**src/rtl/mos6502_fetch_unit.sv**
```systemverilog
// 6502 instruction fetch: reads opcode plus 0-2 operand bytes, presents them via valid/ready.
// Define MOS6502_FETCH_PERF_EN to add the instr_count / stall_count counters.
module mos6502_fetch_unit #(
    parameter logic [15:0] RESET_PC   = 16'h0000,
    parameter logic [7:0]  NOP_OPCODE = 8'hEA
) (
    input  logic        clk,
    input  logic        rst,
    output logic        mem_req,
    output logic [15:0] mem_addr,
    input  logic [7:0]  mem_rdata,
    input  logic        mem_ack,
    output logic [7:0]  instruction_bus,
    output logic [7:0]  operand_lo,
    output logic [7:0]  operand_hi,
    output logic [1:0]  instr_len,
    output logic [15:0] instr_pc,
    output logic        instr_valid,
    input  logic        instr_ready,
`ifdef MOS6502_FETCH_PERF_EN
    output logic [15:0] instr_count,
    output logic [15:0] stall_count,
`endif
    input  logic        pc_load,
    input  logic [15:0] pc_load_addr
);

    typedef enum logic [1:0] {
        FETCH_OP,
        FETCH_LO,
        FETCH_HI,
        PRESENT
    } state_t;

    state_t      state_q;
    logic [15:0] pc_q;
    logic        mem_req_q;
    logic [7:0]  opcode_q;
    logic [7:0]  bus_q;
    logic [7:0]  lo_q;
    logic [7:0]  hi_q;
    logic [1:0]  len_q;
    logic [15:0] ipc_q;
    logic        valid_q;

    logic        xfer;
    logic        hs;
    logic [1:0]  len_d;
    logic [3:0]  nib;

    assign xfer = mem_req_q & mem_ack;
    assign hs   = valid_q & instr_ready;
    assign nib  = mem_rdata[3:0];

    always_comb begin
        len_d = 2'd2;
        unique case (1'b1)
            (nib == 4'h8) || (nib == 4'hA) || (nib == 4'hB) ||
            (mem_rdata == 8'h00) || (mem_rdata == 8'h40) ||
            (mem_rdata == 8'h60):
                len_d = 2'd1;
            (mem_rdata == 8'h20) || (nib[3:2] == 2'b11) ||
            ((nib == 4'h9) && mem_rdata[4]):
                len_d = 2'd3;
            default:
                len_d = 2'd2;
        endcase
    end

    always_ff @(posedge clk) begin
        if (rst) begin
            state_q   <= FETCH_OP;
            pc_q      <= RESET_PC;
            mem_req_q <= 1'b0;
            opcode_q  <= NOP_OPCODE;
            bus_q     <= NOP_OPCODE;
            lo_q      <= 8'h00;
            hi_q      <= 8'h00;
            len_q     <= 2'd1;
            ipc_q     <= RESET_PC;
            valid_q   <= 1'b0;
        end else if (pc_load) begin
            // Redirect wins; any byte arriving this cycle is dropped.
            state_q   <= FETCH_OP;
            pc_q      <= pc_load_addr;
            mem_req_q <= 1'b0;
            valid_q   <= 1'b0;
            bus_q     <= NOP_OPCODE;
        end else begin
            case (state_q)
                FETCH_OP: begin
                    if (!mem_req_q) begin
                        mem_req_q <= 1'b1;
                    end else if (xfer) begin
                        opcode_q <= mem_rdata;
                        ipc_q    <= pc_q;
                        lo_q     <= 8'h00;
                        hi_q     <= 8'h00;
                        len_q    <= len_d;
                        pc_q     <= pc_q + 16'd1;
                        if (len_d == 2'd1) begin
                            state_q   <= PRESENT;
                            mem_req_q <= 1'b0;
                            valid_q   <= 1'b1;
                            bus_q     <= mem_rdata;
                        end else begin
                            state_q <= FETCH_LO;
                        end
                    end
                end
                FETCH_LO: begin
                    if (xfer) begin
                        lo_q <= mem_rdata;
                        pc_q <= pc_q + 16'd1;
                        if (len_q == 2'd2) begin
                            state_q   <= PRESENT;
                            mem_req_q <= 1'b0;
                            valid_q   <= 1'b1;
                            bus_q     <= opcode_q;
                        end else begin
                            state_q <= FETCH_HI;
                        end
                    end
                end
                FETCH_HI: begin
                    if (xfer) begin
                        hi_q      <= mem_rdata;
                        pc_q      <= pc_q + 16'd1;
                        state_q   <= PRESENT;
                        mem_req_q <= 1'b0;
                        valid_q   <= 1'b1;
                        bus_q     <= opcode_q;
                    end
                end
                PRESENT: begin
                    if (hs) begin
                        state_q   <= FETCH_OP;
                        mem_req_q <= 1'b1;
                        valid_q   <= 1'b0;
                        bus_q     <= NOP_OPCODE;
                    end
                end
                default: state_q <= FETCH_OP;
            endcase
        end
    end

`ifdef MOS6502_FETCH_PERF_EN
    logic [15:0] icnt_q;
    logic [15:0] scnt_q;

    always_ff @(posedge clk) begin
        if (rst) begin
            icnt_q <= 16'h0000;
            scnt_q <= 16'h0000;
        end else begin
            if (hs) icnt_q <= icnt_q + 16'd1;
            if (mem_req_q && !mem_ack) scnt_q <= scnt_q + 16'd1;
        end
    end

    assign instr_count = icnt_q;
    assign stall_count = scnt_q;
`endif

    assign mem_req         = mem_req_q;
    assign mem_addr        = pc_q;
    assign instruction_bus = bus_q;
    assign operand_lo      = lo_q;
    assign operand_hi      = hi_q;
    assign instr_len       = len_q;
    assign instr_pc        = ipc_q;
    assign instr_valid     = valid_q;

endmodule
```
**config.mk**
```make
export PLATFORM = ihp-sg13g2
export DESIGN_NAME = mos6502_fetch_unit
export DESIGN_NICKNAME = d
export VERILOG_FILES = /design/src/rtl/mos6502_fetch_unit.sv
export SDC_FILE = /design/constraint.sdc
export NUM_CORES = 1
export LEC_CHECK = 0
export ABC_AREA = 1
export BUFFER_PORTS_ARGS = -buffer_cell sg13g2_buf_1
export CAP_MARGIN = 25
export CORE_ASPECT_RATIO = 1.1
export CORE_UTILIZATION = 30
export CTS_CLUSTER_SIZE = 5
export DETAILED_ROUTE_END_ITERATION = 16
export GPL_TIMING_DRIVEN = 1
export PLACE_DENSITY = 0.52
export SYNTH_ARGS = -nofsm -noshare
export SYNTH_HDL_FRONTEND = slang
export SYNTH_SLANG_ARGS = --single-unit
export TNS_END_PERCENT = 10
```
**constraint.sdc**
```tcl
create_clock -name clk -period 2.2 [get_ports clk]
set_input_delay 0 -clock clk [delete_from_list [all_inputs] [get_ports clk]]
set_output_delay 0 -clock clk [all_outputs]
set_load 0.02 [all_outputs]
```
==> results of run 1 <==
[registers in the layout (all words and copies together), names as in the netlist, 2 cells and up]
register,count
instr_pc,16
mem_addr,16
instruction_bus,8
opcode_q,8
operand_hi,8
operand_lo,8
instr_len,2
state_q,2
[placed cells by master (no fill, tap or decap), drive strengths merged, types with 13 or more instances in the layout]
cell,instances
tiehi,70
o21ai,39
inv,57
a21oi,53
nand2,41
dlygate4sd3,28
nor2,39
dfrbpq,70
a22oi,25
buf,129
nand3,13
[final timing paths]
kind	start	to	slack [ns]
min reg2reg	instruction_bus[2]	instruction_bus[2]	0.28
max reg2reg	state_q[1]	mem_addr[2]	0.47
min	mem_ack	opcode_q[2]	0.04
max	state_q[1]	mem_addr[2]	0.47
[critical path: cells and delay by family (launching register included)]
| family | cells | cell delay, ns |
|---|---|---|
| compound gates | 1 | 0.14 |
| buf+inv | 3 | 0.58 |
| flops | 1 | 0.25 |
| simple gates | 4 | 0.63 |
[power by group through the flow]
stage / logic [µW] / registers (µW) / clock network (µW)
floorplan: 82.8 / 1780 / 0
global placement: 162 / 1770 / 0
detailed placement: 161 / 1770 / 0
CTS: 191 / 1760 / 1590
global route: 215 / 1760 / 1640
finish: 191 / 1760 / 1550
[per-layer routing]
layer	wire length (µm)	GRT usage, %
Metal2	7390	15.6
Metal5	0	0
Metal3	6000	10.1
Metal4	181	0
[timing repair]
action                    4_1_cts  5_1_grt
resized for setup               0        0
hold buffers                   28        0
hold endpoints to repair       36        0
[final cells by class]
class	instances	share of cell area, %
clock buffer	17	8.87
clock inverter	10	0.644
inverter	47	3.05
multi-input combinational	239	25.8
sequential	70	40.6
tie	70	6.01
timing repair buffer	140	15.0
[cell families (layout without fill, tap and decap cells)]
kind of cell	after synthesis	in the layout	share of synthesized area (%)
AOI/OAI and AO/OA	122	122	19.7
xor gates and xnor gates	6	6	1.45
buffers and inverters	63	214	6.32
DFF	70	70	57.2
other	1	70	0.121
and+or+nand+nor	111	111	15.2
[stage by stage]
step / std cells / power, µW
after floorplan: 442 / 1870
after global placement: 538 / 1930
after detailed placement: 538 / 1930
after CTS: 593 / 3540
after global routing: 593 / 3620
final: 593 / 3500
==> results.yml, run 1 <==
power_and_ir_drop:
  intPower_uw: 2910
  seq_power_share_pct: 50.2
  p_per_area_nw_per_um2: 414
  p_switching_uw: 588
  p_clk_share_pct: 44.4
  swShare_pct: 16.8
  p_leak_uw: 0.717
  ir_drop_uv: 13100
  combPwrFrac_pct: 5.5
global_routing:
  grt_use_total_pct: 6.27
  grt-ovfl-total: 0
  grt_start_max_net_pins: 17
  grt_pass1_vias: 3360
  grt_pass1_wl_mm: 21.8
  antenna_found_initial: 0
timing:
  slew_viol_final: 0
  whs_ns: 0.0379
  fin_skew_ns: 0.00500
  worst_pin_slew_ns: 0.367
  drv_fanout: 1
  setup-tns-final_ns: 0
  fin_crit_ns: 1.73
  period_share_pct: 78.6
  rsz0062_at_grt: "no"
  relSlewSlack_pct: 85.4
  maxClockFrequency_ghz: 0.578
  finalHoldViolCount: 0
  finalSetupViolations: 0
  setup_slack_ns: 0.470
clock_network:
  clock_path_buffers: 2
  clk_pin_slew_ns: 0.03
  postCtsSetupBuffers: 0
  clockRootBuffer: "buf_8"
  cts_tree: "done"
  numCtsBuffers: 17
  cts_sinks: 70
  clk_latency_ns: 0.29
  h-tree-depth: 4
logic_synthesis:
  ys_types: 25
  synth_most_common_cell: "dfrbpq_1"
  synth_area_leaders: "dfrbpq_1 57%, a21oi_1 7.9%, o21ai_1 5.9%, nand2_1 4.7%, nor2_1 4.6%"
  synth_ff_type: "dfrbpq_1"
  synth_cells: 373
  yosys_warnings: 1
  synth_common_cells: "70 x dfrbpq_1, 52 x a21oi_1, 46 x inv_1, 39 x nand2_1, 39 x o21ai_1"
  netlist_area_um2: 6000
  ys_ff_latch: 70
  synth_top_area_cell: "dfrbpq_1"
  synth-seq-area-share_pct: 57.2
  synth_area_per_cell_um2: 16.1
  synth_top_area_share_pct: 57.2
floorplanning:
  die_h_um: 183
  initial_core_util_pct: 31.1
  rows: 38
  taps: 0
  core-area_um2: 19300
  dieWidth_um: 170
  die-area_um2: 31100
  ioPinCount: 89
min_path:
  min_path_cells: 5
  hold_class: "in -> reg"
routing:
  dr.pass1.iters: 4
  via_count: 3098
  routed_wl_mm: 13.6
  ant_nets: 0
  via_per_inst: 5.22
  drt-initial-drc-count: 138
  wl_per_cell_um: 22.9
  route.detailed.drc: 0
critical_path:
  cp_max_fo: 8
  cp-end-kind: "register"
  crit_top_cell: "nor2_1"
  cp.arrival_ns: 1.90
  path_cells: "nand2_1, inv_1, nor2_1, inv_1, nor2_1, a221oi_1, nor2_1, dlygate4sd3_1"
  rr_worst_depth: 8
  cp.required_ns: 2.37
  start_kind: "register"
  critPathMaxStageDelay_ns: 0.38
  crit_type: "reg -> reg"
  worst_path_max_delay_cell: "dlygate4sd3_1"
placed_design:
  gp_congestion: 0.524
  dpl_cell_area_um2: 7190
  dp_hpwl_mm: 10.7
  portBuffers: 88
  post-place-ws_ns: 0.618
outcome:
  violations: "fanout limit"
  status: "finished with violations"
cells_and_area:
  fin_area_um2: 8450
  fill_cells: 1224
  antennaDiodeCount: 0
  final-seq-area_um2: 3430
  area_growth_pct: 40.9
  multi_input_area_um2: 2180
  fin_nets: 614
  drive_above_1_share_pct: 4.38
  final_util_pct: 43.8
run:
  drv_cap: 0
Power figures use the tool's default switching activity.
==> inputs of run 2 (changes only) <==
==> constraint.sdc (replaced) <==
create_clock -name clk -period 1.7 [get_ports clk]
set_input_delay 0 -clock clk [delete_from_list [all_inputs] [get_ports clk]]
set_output_delay 0 -clock clk [all_outputs]
set_load 0.02 [all_outputs]
==> results.yml, run 2 (synthesis gave the netlist of run 1 again) <==
timing:
  relSlewSlack_pct: 85.1
  setup-tns-final_ns: 0
  worst_pin_slew_ns: 0.373
  fin_crit_ns: 1.55
  drv_fanout: 1
  finalSetupViolations: 0
  slew_viol_final: 0
  period_share_pct: 91.3
  rsz0062_at_grt: "yes"
  fin_skew_ns: 0.00503
  setup_slack_ns: 0.148
  finalHoldViolCount: 0
  maxClockFrequency_ghz: 0.644
clock_network:
  clockRootBuffer: "buf_8"
  cts_tree: "done"
  cts_sinks: 70
  clock_path_buffers: 2
  clk_pin_slew_ns: 0.03
  postCtsSetupBuffers: 0
  h-tree-depth: 4
  clk_latency_ns: 0.30
  numCtsBuffers: 17
global_routing:
  grt_busiest_layer: "Metal2"
  grt_pass1_vias: 3346
  use_metal4_pct: 0
  grt_start_max_net_pins: 17
  antenna_found_initial: 0
  use_metal3_pct: 10.0
  grtUsagemetal2_pct: 15.6
  grt_pass1_wl_mm: 21.7
  grt-ovfl-total: 0
  grt_use_total_pct: 6.26
power_and_ir_drop:
  combPwrFrac_pct: 5.4
  intPower_uw: 3770
  p_leak_uw: 0.718
  swShare_pct: 16.8
  ir_drop_uv: 5570
  seq_power_share_pct: 50.1
  p_switching_uw: 762
  p_clk_share_pct: 44.4
  p_per_area_nw_per_um2: 534
routing:
  wl_per_cell_um: 22.8
  ant_nets: 0
  via_per_inst: 5.23
  routed_wl_mm: 13.7
  dr.pass1.iters: 6
  via_count: 3126
  drt-initial-drc-count: 154
  route.detailed.drc: 0
placed_design:
  dp_cells: 544
  gp_congestion: 0.522
  dp_hpwl_mm: 10.7
  post-place-ws_ns: 0.186
  portBuffers: 88
outcome:
  violations: "fanout limit"
  status: "finished with violations"
cells_and_area:
  drive_above_1_share_pct: 4.68
  layout_commonest_cell: "buf_1"
  fill_cells: 1203
  antennaDiodeCount: 0
  final_util_pct: 43.9
  final_cell_count_no_fill: 598
  final_cell_mix: "116 x buf_1, 70 x dfrbpq_1, 70 x tiehi"
  area_growth_pct: 41.5
  fin_nets: 619
floorplanning:
  rows: 38
  dieWidth_um: 170
  core-area_um2: 19300
  taps: 0
  die_h_um: 183
  die-area_um2: 31100
  ioPinCount: 89
  initial_core_util_pct: 31.1
critical_path:
  worst_path_max_delay_cell: "dfrbpq_1"
  critPathMaxStageDelay_ns: 0.23
  path_cells: "nand2_2, nor3_2, nand4_1, nor3_2, nand4_1, nor3_2, nand3_1, nand3_1, nand2_1, a21oi_2"
  cp_num_buf_inv: 0
  crit_top_cell: "nor3_2"
  cp-end-kind: "register"
  crit_type: "reg -> reg"
  cp_max_fo: 5
  start_kind: "register"
  critical-path-top-delay-family: "simple AND/OR/NAND/NOR gates"
  cp.arrival_ns: 1.72
  r2r_setup_slack_ns: 0.15
  cp.required_ns: 1.87
run:
  drv_cap: 0
min_path:
  hold_class: "in -> reg"
[run 2: metal layers]
metal	part of all wire [%]	wire length [µm]
Metal5	0.015	2
Metal4	1.4	194
Metal3	44	6030
Metal2	54	7430
[run 2: cell type report]
| class | count | area, µm² | share of cell area (%) |
|---|---|---|---|
| inverter | 47 | 258 | 3.04 |
| tie | 70 | 508 | 5.99 |
| clock buffer | 17 | 749 | 8.83 |
| timing repair buffer | 145 | 1300 | 15.3 |
| sequential | 70 | 3430 | 40.4 |
| clock inverter | 10 | 54.4 | 0.642 |
| multi-input combinational | 239 | 2180 | 25.7 |
[run 2: power by group through the flow]
stage	logic (µW)	registers, µW	clock network (µW)
final	247	2270	2010
after global routing	279	2280	2130
after CTS	248	2270	2050
after detailed placement	210	2290	0
after global placement	211	2290	0
after floorplan	107	2310	0
[run 2: metrics by stage]
step	instance area, µm²	power, µW	hold WS (ns)
4_1_cts	8480	4570	0.0216
6_report	8480	4530	0.0346
2_1_floorplan	6500	2420	0.112
5_1_grt	8480	4680	0.0234
3_3_place_gp	7230	2500	0.195
3_5_place_dp	7230	2500	0.188
[run 2: worst paths after layout]
kind	from	endpoint	depth (start not counted)
max	mem_addr[0]	mem_addr[15]	10
min	instr_ready	mem_req	4
max reg2reg	mem_addr[0]	mem_addr[15]	10
min reg2reg	instruction_bus[2]	instruction_bus[2]	2
[run 2: tightest hold or removal path, cell delays in order]
cell and delay [ns]:
buf_1 0.05, and3_1 0.10, nor3_1 0.09, nor3_1 0.05
[run 2: timing repair]
action / 4_1_cts / 5_1_grt
gates resized for setup: 0 / 2
setup endpoints to repair: 0 / 5
endpoints found under the hold margin: 37 / 0
hold buffers: 27 / 0
